### config.mk
export PLATFORM = ihp-sg13g2
export DESIGN_NAME = cache_lookup_ctrl
export DESIGN_NICKNAME = d
export VERILOG_FILES = /design/src/rtl/cache_lookup_ctrl.sv
export SDC_FILE = /design/constraint.sdc
export NUM_CORES = 1
export LEC_CHECK = 0
export BUFFER_PORTS_ARGS = -buffer_cell sg13g2_buf_2
export CAP_MARGIN = 10
export CORE_MARGIN = 17
export CORE_UTILIZATION = 46
export DETAILED_ROUTE_END_ITERATION = 6
export PLACE_DENSITY = 0.95
export SKIP_CTS_REPAIR_TIMING = 1
export SLEW_MARGIN = 20
export SYNTH_ARGS = -nofsm -noshare
export SYNTH_HDL_FRONTEND = slang
export SYNTH_SLANG_ARGS = --single-unit
### constraint.sdc
create_clock -name clk -period 1.3 [get_ports clk]
set_input_delay 0.065 -clock clk [delete_from_list [all_inputs] [get_ports clk]]
set_output_delay 0.065 -clock clk [all_outputs]
set_load 0.05 [all_outputs]
### src/rtl/cache_lookup_ctrl.sv
`timescale 1ns/1ps
`default_nettype none
// ============================================================================
//  Module   : cache_lookup_ctrl
//  Purpose  : Arbitrates I/D lookup requests, drives one tag-array read port,
//             issues a fill on miss and returns one response per request.
//  Options  : CACHE_STATS_EN enables saturating hit/miss counters.
//  Revision : 1.0 - initial release
// ============================================================================
module cache_lookup_ctrl #(
    parameter int ADDR_W   = 32,
    parameter int OFFSET_W = 6,
    parameter int INDEX_W  = 5,
    parameter int WAY_W    = 3,
    localparam int TAG_W   = ADDR_W - INDEX_W - OFFSET_W
) (
    input  logic                clk,
    input  logic                rst_n,
    input  logic                i_ireq_valid,
    output logic                o_ireq_ready,
    input  logic [ADDR_W-1:0]   i_ireq_addr,
    input  logic                i_dreq_valid,
    output logic                o_dreq_ready,
    input  logic [ADDR_W-1:0]   i_dreq_addr,
    input  logic                i_dreq_we,
    output logic                o_tag_rd_en,
    output logic [INDEX_W-1:0]  o_tag_index,
    output logic [TAG_W-1:0]    o_tag_tag,
    input  logic                i_tag_hit,
    input  logic [WAY_W-1:0]    i_tag_way,
    output logic                o_fill_valid,
    input  logic                i_fill_ready,
    output logic                o_fill_dirty,
    output logic                o_rsp_valid,
    input  logic                i_rsp_ready,
    output logic                o_rsp_src,
    output logic                o_rsp_hit,
    output logic [WAY_W-1:0]    o_rsp_way,
    output logic [TAG_W-1:0]    o_rsp_tag,
    output logic [INDEX_W-1:0]  o_rsp_index,
    output logic [OFFSET_W-1:0] o_rsp_offset,
    output logic [31:0]         o_hit_cnt,
    output logic [31:0]         o_miss_cnt
);

    localparam logic [2:0] S_IDLE   = 3'd0;
    localparam logic [2:0] S_LOOKUP = 3'd1;
    localparam logic [2:0] S_CMP    = 3'd2;
    localparam logic [2:0] S_FILL   = 3'd3;
    localparam logic [2:0] S_RESP   = 3'd4;

    logic [2:0]        r_state;
    logic              r_last_d;
    logic [ADDR_W-1:0] r_addr;
    logic              r_we;
    logic              r_src;
    logic              r_hit;
    logic [WAY_W-1:0]  r_way;

    logic w_idle;
    logic w_grant_i;
    logic w_grant_d;
    logic w_accept;
    logic w_rsp_hs;

    // rst_n in the grant keeps both readies low while reset is held
    assign w_idle    = rst_n && (r_state == S_IDLE);
    assign w_grant_i = w_idle & i_ireq_valid & (~i_dreq_valid | r_last_d);
    assign w_grant_d = w_idle & i_dreq_valid & (~i_ireq_valid | ~r_last_d);
    assign w_accept  = w_grant_i | w_grant_d;
    assign w_rsp_hs  = (r_state == S_RESP) & i_rsp_ready;

    always_ff @(posedge clk or negedge rst_n) begin
        if (!rst_n) begin
            r_state <= S_IDLE;
        end else begin
            case (r_state)
                S_IDLE:   if (w_accept) r_state <= S_LOOKUP;
                S_LOOKUP: r_state <= S_CMP;
                S_CMP:    r_state <= i_tag_hit ? S_RESP : S_FILL;
                S_FILL:   if (i_fill_ready) r_state <= S_RESP;
                S_RESP:   if (i_rsp_ready) r_state <= S_IDLE;
                default:  r_state <= S_IDLE;
            endcase
        end
    end

    always_ff @(posedge clk or negedge rst_n) begin
        if (!rst_n) begin
            r_last_d <= 1'b1;
            r_addr   <= '0;
            r_we     <= 1'b0;
            r_src    <= 1'b0;
            r_hit    <= 1'b0;
            r_way    <= '0;
        end else begin
            if (w_accept) begin
                r_last_d <= w_grant_d;
                r_addr   <= w_grant_d ? i_dreq_addr : i_ireq_addr;
                r_we     <= w_grant_d & i_dreq_we;
                r_src    <= w_grant_d;
            end
            if (r_state == S_CMP) begin
                r_hit <= i_tag_hit;
                r_way <= i_tag_way;
            end
        end
    end

    assign o_ireq_ready = w_grant_i;
    assign o_dreq_ready = w_grant_d;
    assign o_tag_rd_en  = (r_state == S_LOOKUP);
    assign o_tag_index  = r_addr[OFFSET_W+INDEX_W-1:OFFSET_W];
    assign o_tag_tag    = r_addr[ADDR_W-1:OFFSET_W+INDEX_W];
    assign o_fill_valid = (r_state == S_FILL);
    assign o_fill_dirty = r_we;
    assign o_rsp_valid  = (r_state == S_RESP);
    assign o_rsp_src    = r_src;
    assign o_rsp_hit    = r_hit;
    assign o_rsp_way    = r_way;
    assign o_rsp_tag    = r_addr[ADDR_W-1:OFFSET_W+INDEX_W];
    assign o_rsp_index  = r_addr[OFFSET_W+INDEX_W-1:OFFSET_W];
    assign o_rsp_offset = r_addr[OFFSET_W-1:0];

`ifdef CACHE_STATS_EN
    logic [31:0] r_hit_cnt;
    logic [31:0] r_miss_cnt;

    always_ff @(posedge clk or negedge rst_n) begin
        if (!rst_n) begin
            r_hit_cnt  <= '0;
            r_miss_cnt <= '0;
        end else if (w_rsp_hs) begin
            if (r_hit && (r_hit_cnt != 32'hFFFF_FFFF))
                r_hit_cnt <= r_hit_cnt + 32'd1;
            if (!r_hit && (r_miss_cnt != 32'hFFFF_FFFF))
                r_miss_cnt <= r_miss_cnt + 32'd1;
        end
    end

    assign o_hit_cnt  = r_hit_cnt;
    assign o_miss_cnt = r_miss_cnt;
`else
    assign o_hit_cnt  = 32'd0;
    assign o_miss_cnt = 32'd0;
`endif

endmodule
`default_nettype wire
==> results of run 1 <==
## layout make-up
class,count,area (µm²)
Inverter,5,27.2
Fill cell,470,3570
Clock inverter,6,32.7
Multi-Input combinational cell,138,1340
Clock buffer,9,131
Sequential cell,42,2060
Timing Repair Buffer,166,1540
Tie cell,64,464
## state kept, by name, indices dropped and copies added, names as in the netlist
| name | count |
|---|---|
| o_rsp_src | 1 |
| r_addr | 32 |
| o_rsp_way | 3 |
| o_rsp_hit | 1 |
| o_fill_dirty | 1 |
| r_state | 3 |
| r_last_d | 1 |
## metal layers
| layer | track usage (%) | vias up |
|---|---|---|
| Metal3 | 13.7 | 54 |
| Metal5 | 0 | - |
| Metal2 | 24.0 | 999 |
| Metal4 | 0 | 0 |
| Metal1 | - | 1138 |
## final timing paths
kind	slack, ns	from	end
max	0.13	r_last_d$_DFFE_PN1P_	r_addr[9]$_DFFE_PN0P_
min	0.02	i_tag_way[1]	o_rsp_way[1]$_DFFE_PN0P_
max reg2reg	0.13	r_last_d$_DFFE_PN1P_	r_addr[9]$_DFFE_PN0P_
min reg2reg	0.28	r_addr[0]$_DFFE_PN0P_	r_addr[0]$_DFFE_PN0P_
max in group asynchronous	0.50	rst_n	r_addr[26]$_DFFE_PN0P_
min in group asynchronous	0.07	rst_n	o_rsp_hit$_DFFE_PN0P_
## stage by stage
step | hold WS [ns] | setup slack [ns] | total power, µW | instance area, µm² | instances
after floorplan | 0.152 | 0.333 | 5410 | 4820 | 353
after global placement | 0.243 | 0.237 | 6110 | 5430 | 415
after detailed placement | 0.255 | 0.165 | 6210 | 5430 | 415
after CTS | 0.0147 | 0.144 | 6760 | 5590 | 430
after global routing | 0.00524 | 0.0342 | 7030 | 5590 | 430
final | 0.0233 | 0.134 | 6740 | 5590 | 430
## cells by family after synthesis
kind of cell | Yosys count | synth area share, %
AO/OA/AOI/OAI | 74 | 17.4
buffers and inverters | 109 | 22.0
flip-flops | 42 | 47.2
multiplexers | 4 | 1.67
other | 1 | 0.167
AND/OR/NAND/NOR | 60 | 11.6
## critical path, cell delays in order (launching register included)
cell	delay, ns
dfrbpq_1	0.21
nand2b_1	0.09
and2_1	0.22
buf_2	0.20
buf_8	0.11
a22oi_1	0.09
o21ai_1	0.11
## Yosys cell counts, types with 4 or more instances
master    instances  area share (%)
mux2_1            4             1.7
dfrbpq_1         42              47
nand2_2           5             1.2
a22oi_1          33             8.2
buf_1            90              15
and2_1            9             1.9
o21ai_1          32             6.7
inv_1             5            0.62
buf_8            10             5.4
nor2_1            4            0.67
nand2_1          30             5.0
## placed cells by master, fill, tap and decap left out
master and count:
nand3_1 2, or2_1 1, nand2_2 5, nor2_1 4, nor2b_1 1, a21o_1 3
nor2b_2 1, inv_1 11, a22oi_1 33, nor2_2 1, tielo 64, and2_1 9
a21oi_2 1, dfrbpq_1 42, o21ai_1 32, buf_2 146, nor3_2 1, a21oi_1 3
buf_1 14, nor3_1 2, mux2_1 4, buf_4 12, a221oi_1 2, nand2b_1 3
nand2_1 30, buf_8 3
## power groups by stage
stage	registers, µW	logic [µW]	clock network [µW]
after floorplan	3620	1800	0
after global placement	2830	3280	0
after detailed placement	2860	3350	0
after CTS	2840	3360	564
after global routing	2890	3520	616
final	2840	3350	553
==> results.yml, run 1 <==
status:
  outcome: "finished clean"
critical_path:
  worstPathRequired_ns: 1.39
  reg2regPathDepth: 6
  critPathKind: "flip-flop to flip-flop"
  cp_max_fo: 8
  arrival_ns: 1.26
  endpoint_kind: "flip-flop"
  startpoint_type: "flip-flop"
detailed_routing:
  metal2_length_um: 6420
  wire_per_inst_um: 27.5
  topRoutingLayerUsed: "Metal4"
  vias_per_cell: 5.10
  drt_iter0_markers: 151
  wirelength_um: 11800
  first_pass_iters: 4
  vias: 2191
  metal3_length_um: 5180
  drc: 0
  wl_metal4_um: 218
  ant_nets: 0
power:
  internal_power_uw: 3730
  p_sw_share_pct: 44.6
  power.switching_uw: 3010
  vdd_drop_max_mv: 15.8
  p_per_area_mw_per_mm2: 1210
  p_comb_share_pct: 49.7
  power_leakage_uw: 0.263
  pwr-share-clk_pct: 8.2
  p_seq_share_pct: 42.1
sta:
  slew_violations: 0
  period_needed_ns: 1.17
  hold_viol: 0
  fin_crit_sh_pct: 89.7
  max_freq_mhz: 858
  slew_headroom_pct: 91.4
  setup_tns_ns: 0
  finalClockSkew_ns: 0.00409
  rsz0062_at_grt: "false"
  drv_fanout: 0
  setup_viol: 0
  worst_pin_slew_ns: 0.217
cts:
  clkLatencyLatePin_ns: 0.23
  ctsRootBufferMaster: "buf_4"
  clock_path_buffers: 2
  cts.clk_slew.worst_paths_ns: 0.05
  htree_levels: 3
  clock-sinks: 42
  cts_tree: "done"
  cts_buffers: 9
floorplan:
  die_height_um: 131
  pin_count: 208
  die-area_mm2: 0.0172
  core-area_mm2: 0.00916
  die_w_um: 131
  initial_core_util_pct: 47.6
  num_rows: 25
  taps: 0
cells_and_area:
  drive_gt1_share_pct: 39.5
  fin_nets: 501
  syn2layout_area_growth_pct: 28.2
  final_util_pct: 61.0
  antenna-diode-count: 0
min_path:
  hp-class: "primary input to flip-flop"
  holdPathStages: 2
logic_synthesis:
  ys_ff_latch: 42
  synthFlopType: "dfrbpq_1"
  yosysWarnings: 1
  netlist_area_mm2: 0.00436
  avgSynthCellArea_um2: 15.0
  yosysSeqAreaShare_pct: 47.2
  synthDistinctLibCells: 26
  netlist_instances: 290
grt:
  grt_max_degree: 9
  overflow: 0
  grt_pass1_wl_um: 17200
  grt_usage_pct: 9.10
  first_global_vias: 2261
  antenna_found_initial: 0
flow_run:
  drv_cap: 0
placement:
  io_buffers: 143
  dp_hpwl_um: 10200
  gp_congestion: 0.608
No activity file was read; power rests on OpenSTA's default activity.
==> run 2: changes to the inputs <==
--- a/config.mk
+++ b/config.mk
@@ -10,6 +10,7 @@
 export CORE_MARGIN = 17
 export CORE_UTILIZATION = 46
 export DETAILED_ROUTE_END_ITERATION = 6
+export GPL_ROUTABILITY_DRIVEN = 0
 export PLACE_DENSITY = 0.95
 export SKIP_CTS_REPAIR_TIMING = 1
 export SLEW_MARGIN = 20
==> constraint.sdc (replaced) <==
create_clock -name clk -period 1.3 [get_ports clk]
set_input_delay 0.065 -clock clk [delete_from_list [all_inputs] [get_ports clk]]
set_output_delay 0.065 -clock clk [all_outputs]
set_load 0.1 [all_outputs]
==> run 2 against run 1 <==
  * Sequential share of layout area decreased by 0.32 points
  * Routed wire length increased by 3.8%
  * Die area unchanged
  * Via count increased by 0.23%
  * Critical path depth decreased by 2
  * Sequential power about the same
  * Register-to-register slack about the same
  * Cell area increased by 0.88%
  * Power increased by 27%
  * Clock-buffer cell count unchanged
  * Cell count increased by 0.47%
  * Critical path type is now flip-flop to output port
==> results.yml, run 2 (synthesis results as in run 1) <==
critical_path:
  endpoint_kind: "output port"
  critPathKind: "flip-flop to output port"
  critPathMostFrequentCell: "and2_1"
  startpoint_type: "flip-flop"
  arrival_ns: 1.09
  reg2regPathDepth: 5
  critPathBufInv: 1
  cp_cell_sequence: "nand2b_1 > and2_1 > and2_1 > buf_16"
  crit_family: "simple AND/OR/NAND/NOR gates"
  worst-r2r-setup-slack_ns: 0.15
  worstPathRequired_ns: 1.24
  crit_slowest_cell: "and2_1"
  rr_endpoint: "r_addr[24]$_DFFE_PN0P_"
  cp_max_fo: 8
  cpPeakStageDelay_ns: 0.24
  timing.rr.start: "r_last_d$_DFFE_PN1P_"
min_path:
  hp-class: "primary input to flip-flop"
  whs_endpoint: "r_state[1]$_DFFE_PN0P_"
  holdPathStages: 2
  worstHoldStart: "i_fill_ready"
placement:
  dp_hpwl_um: 10500
  io_buffers: 143
  dp.cells: 417
  dpl_worst_slack_ns: 0.168
sta:
  fin_crit_sh_pct: 88.8
  setup_viol: 0
  rsz0062_at_grt: "false"
  drv_fanout: 0
  hold_viol: 0
  slew_headroom_pct: 90.6
  worst_pin_slew_ns: 0.236
  setup_tns_ns: 0
  finalClockSkew_ns: 0.00625
  whs_ns: 0.00693
  layout_setup_ws_ns: 0.145
  slew_violations: 0
  max_freq_mhz: 866
  period_needed_ns: 1.15
grt:
  antenna_found_initial: 0
  grt_max_degree: 9
  first_global_vias: 2235
  grt_pass1_wl_um: 17800
  overflow: 0
  grt_usage_pct: 9.44
detailed_routing:
  vias: 2196
  drt_iter0_markers: 150
  wirelength_um: 12300
  vias_per_cell: 5.08
  drc: 0
  wire_per_inst_um: 28.4
  first_pass_iters: 4
  ant_nets: 0
power:
  vdd_drop_max_mv: 13.5
  power_leakage_uw: 0.258
  p_per_area_mw_per_mm2: 1520
cells_and_area:
  largest-register: "r_addr"
  fin_nets: 503
  antenna-diode-count: 0
  largest_reg_flops: 32
  stdcell_count: 432
  layout_commonest_cell: "buf_2"
  drive_gt1_share_pct: 38.9
  nFillCells: 482
  syn2layout_area_growth_pct: 29.4
  final_cell_mix: "buf_2 (145), tielo (64), dfrbpq_1 (42)"
cts:
  cts_buffers: 9
  clock-sinks: 42
  cts.clk_slew.worst_paths_ns: 0.05
  htree_levels: 3
  ctsRootBufferMaster: "buf_4"
  clock_path_buffers: 2
  clkLatencyLatePin_ns: 0.23
  cts_tree: "done"
floorplan:
  die_w_um: 131
  die-area_mm2: 0.0172
  die_height_um: 131
  num_rows: 25
  core-area_mm2: 0.00916
  pin_count: 208
  initial_core_util_pct: 47.6
  taps: 0
flow_run:
  drv_cap: 0
status:
  outcome: "finished clean"
run 2: cell types whose count changed in the layout (fill, tap and decap cells not counted):
cell / before / now
buf_1: 14 / 18
buf_4: 12 / 11
buf_2: 146 / 145
buf_8: 3 / 1
buf_16: 0 / 2
run 2: cell type report:
class                           count  area, µm²  share of cell area, %
Sequential cell                    42       2060                   36.5
Timing Repair Buffer              168       1590                   28.2
Clock buffer                        9        131                   2.32
Tie cell                           64        464                   8.24
Multi-Input combinational cell    138       1340                   23.7
Clock inverter                      6       32.7                  0.579
Inverter                            5       27.2                  0.483
run 2: report_power, final:
part	total, µW	internal, µW	switching (µW)
clock	559	268	291
combinational	5150	924	4230
sequential	2840	2550	286
total	8550	3750	4800
run 2: per-layer routing:
| metal | part of all wire (%) | up-vias | routed length (µm) | track usage, % |
|---|---|---|---|---|
| Metal1 | - | 1144 | - | - |
| Metal2 | 53 | 996 | 6530 | 25.1 |
| Metal3 | 44 | 56 | 5430 | 14.1 |
| Metal4 | 2.5 | 0 | 301 | 0 |
| Metal5 | 0 | - | 0 | 0 |
run 2: per-stage QoR:
step                      utilization (%)  total power (µW)  instance area (µm²)
after floorplan                         -              7190                 4820
after global placement               59.7              7900                 5470
after detailed placement             59.7              8010                 5470
after CTS                            61.5              8570                 5640
after global routing                 61.5              8830                 5640
final                                61.5              8550                 5640
run 2: how the worst max path moves through the flow:
| stage | depth (start not counted) | endpoint | from | slack, ns |
|---|---|---|---|---|
| floorplan | 4 | o_fill_dirty$_DFFE_PN0P_ | r_state[0]$_DFFE_PN0P_ | 0.15 |
| global placement | 5 | r_addr[16]$_DFFE_PN0P_ | r_last_d$_DFFE_PN1P_ | 0.25 |
| detailed placement | 5 | r_addr[24]$_DFFE_PN0P_ | r_last_d$_DFFE_PN1P_ | 0.17 |
| CTS | 4 | o_dreq_ready | r_last_d$_DFFE_PN1P_ | 0.12 |
| global route | 5 | r_addr[24]$_DFFE_PN0P_ | r_last_d$_DFFE_PN1P_ | 0.05 |
| finish | 4 | o_dreq_ready | r_last_d$_DFFE_PN1P_ | 0.15 |
==> run 3: changes to the inputs <==
--- a/config.mk
+++ b/config.mk
@@ -11,6 +11,7 @@
 export CORE_UTILIZATION = 46
 export DETAILED_ROUTE_END_ITERATION = 6
 export GPL_ROUTABILITY_DRIVEN = 0
+export MAX_ROUTING_LAYER = Metal4
 export PLACE_DENSITY = 0.95
 export SKIP_CTS_REPAIR_TIMING = 1
 export SLEW_MARGIN = 20
==> run 3 against run 2 <==
  * Die area is the same
  * Hold slack is essentially flat
  * First-iteration DRC count shrank 12%
  * Largest cell class unchanged
  * Critical endpoint unchanged
  * Clock-buffer cell count is the same
  * Register-to-register slack is essentially flat
  * Clock skew is essentially flat
==> results.yml, run 3 (synthesis results as in run 1) <==
grt:
  grt_usage_pct: 13.2
  grt_pass1_wl_um: 17900
  antenna_found_initial: 0
  overflow: 0
  first_global_vias: 2252
  grt_max_degree: 9
cells_and_area:
  nFillCells: 482
  layout_commonest_cell: "buf_2"
  largest_reg_flops: 32
  antenna-diode-count: 0
  final_cell_mix: "buf_2 (145), tielo (64), dfrbpq_1 (42)"
  fin_nets: 503
  largest-register: "r_addr"
  drive_gt1_share_pct: 38.9
  syn2layout_area_growth_pct: 29.4
min_path:
  whs_endpoint: "r_state[1]$_DFFE_PN0P_"
  worstHoldStart: "i_fill_ready"
  holdPathStages: 2
  hp-class: "primary input to flip-flop"
detailed_routing:
  wirelength_um: 12300
  topRoutingLayerUsed: "Metal4"
  wl_metal4_um: 255
  drt_iter0_markers: 132
  first_pass_iters: 4
  vias: 2187
  metal2_length_um: 6580
  ant_nets: 0
  drc: 0
  wire_per_inst_um: 28.4
  metal3_length_um: 5440
  vias_per_cell: 5.06
power:
  internal_power_uw: 3750
  power.switching_uw: 4800
  p_seq_share_pct: 33.2
  p_comb_share_pct: 60.3
  power_leakage_uw: 0.258
  p_sw_share_pct: 56.2
  vdd_drop_max_mv: 13.5
  pwr-share-clk_pct: 6.5
  p_per_area_mw_per_mm2: 1520
sta:
  rsz0062_at_grt: "false"
  slew_violations: 0
  whs_ns: 0.00695
  setup_tns_ns: 0
  fin_crit_sh_pct: 89.0
  slew_headroom_pct: 90.6
  finalClockSkew_ns: 0.00598
  hold_viol: 0
  max_freq_mhz: 865
  drv_fanout: 0
  period_needed_ns: 1.16
  worst_pin_slew_ns: 0.237
  setup_viol: 0
cts:
  clock-sinks: 42
  cts_buffers: 9
  clock_path_buffers: 2
  cts.clk_slew.worst_paths_ns: 0.05
  ctsRootBufferMaster: "buf_4"
  cts_tree: "done"
  htree_levels: 3
  clkLatencyLatePin_ns: 0.23
placement:
  io_buffers: 143
  dp_hpwl_um: 10500
floorplan:
  die-area_mm2: 0.0172
  die_height_um: 131
  pin_count: 208
  core-area_mm2: 0.00916
  initial_core_util_pct: 47.6
  taps: 0
  num_rows: 25
  die_w_um: 131
critical_path:
  timing.rr.start: "r_last_d$_DFFE_PN1P_"
  endpoint_kind: "output port"
  arrival_ns: 1.09
  rr_endpoint: "r_addr[24]$_DFFE_PN0P_"
  cp_max_fo: 8
  critPathKind: "flip-flop to output port"
  worstPathRequired_ns: 1.24
  reg2regPathDepth: 5
  worst-r2r-setup-slack_ns: 0.15
  startpoint_type: "flip-flop"
status:
  outcome: "finished clean"
flow_run:
  drv_cap: 0
-- run 3: cell counts in the layout (fill, tap and decap cells not counted) --
No cell type changed its count.
-- run 3: layout make-up --
type                       count  area, µm²  area share, %
tie                           64        464           8.24
inverter                       5       27.2          0.483
clock inverter                 6       32.7          0.579
sequential                    42       2060           36.5
multi-input combinational    138       1340           23.7
timing repair buffer         168       1590           28.2
clock buffer                   9        131           2.32
-- run 3: power by group through the flow --
stage | logic [µW] | clock network, µW | registers [µW]
2_1_floorplan | 2680 | 0 | 4520
5_1_grt | 5320 | 622 | 2890
3_3_place_gp | 5070 | 0 | 2830
3_5_place_dp | 5150 | 0 | 2860
4_1_cts | 5160 | 572 | 2840
6_report | 5150 | 557 | 2840
-- run 3: metrics by stage --
| stage | setup WS [ns] | cells | area, µm² | utilization (%) | power [µW] |
|---|---|---|---|---|---|
| finish | 0.143 | 432 | 5640 | 61.5 | 8550 |
| global route | 0.0533 | 432 | 5640 | 61.5 | 8830 |
| CTS | 0.123 | 432 | 5640 | 61.5 | 8570 |
| detailed placement | 0.168 | 417 | 5470 | 59.7 | 8010 |
| global placement | 0.250 | 417 | 5470 | 59.7 | 7900 |
| floorplan | 0.152 | 353 | 4820 | - | 7190 |
-- run 3: critical path, stage by stage, from the launching register on --
cell	delay (ns)
dfrbpq_1	0.21
nand2b_1	0.10
and2_1	0.24
and2_1	0.20
buf_16	0.12
-- run 3: layer usage --
metal	vias up	track usage [%]
Metal3	49	14.1
Metal2	995	25.1
Metal4	0	0
Metal5	-	-
Metal1	1143	-
-- run 3: worst max-delay path by stage --
stage	slack [ns]	cells after the start	end	from
3_3_place_gp	0.25	5	r_addr[16]$_DFFE_PN0P_	r_last_d$_DFFE_PN1P_
2_1_floorplan	0.15	4	o_fill_dirty$_DFFE_PN0P_	r_state[0]$_DFFE_PN0P_
6_report	0.14	4	o_dreq_ready	r_last_d$_DFFE_PN1P_
4_1_cts	0.12	4	o_dreq_ready	r_last_d$_DFFE_PN1P_
3_5_place_dp	0.17	5	r_addr[24]$_DFFE_PN0P_	r_last_d$_DFFE_PN1P_
5_1_grt	0.05	5	r_addr[24]$_DFFE_PN0P_	r_last_d$_DFFE_PN1P_
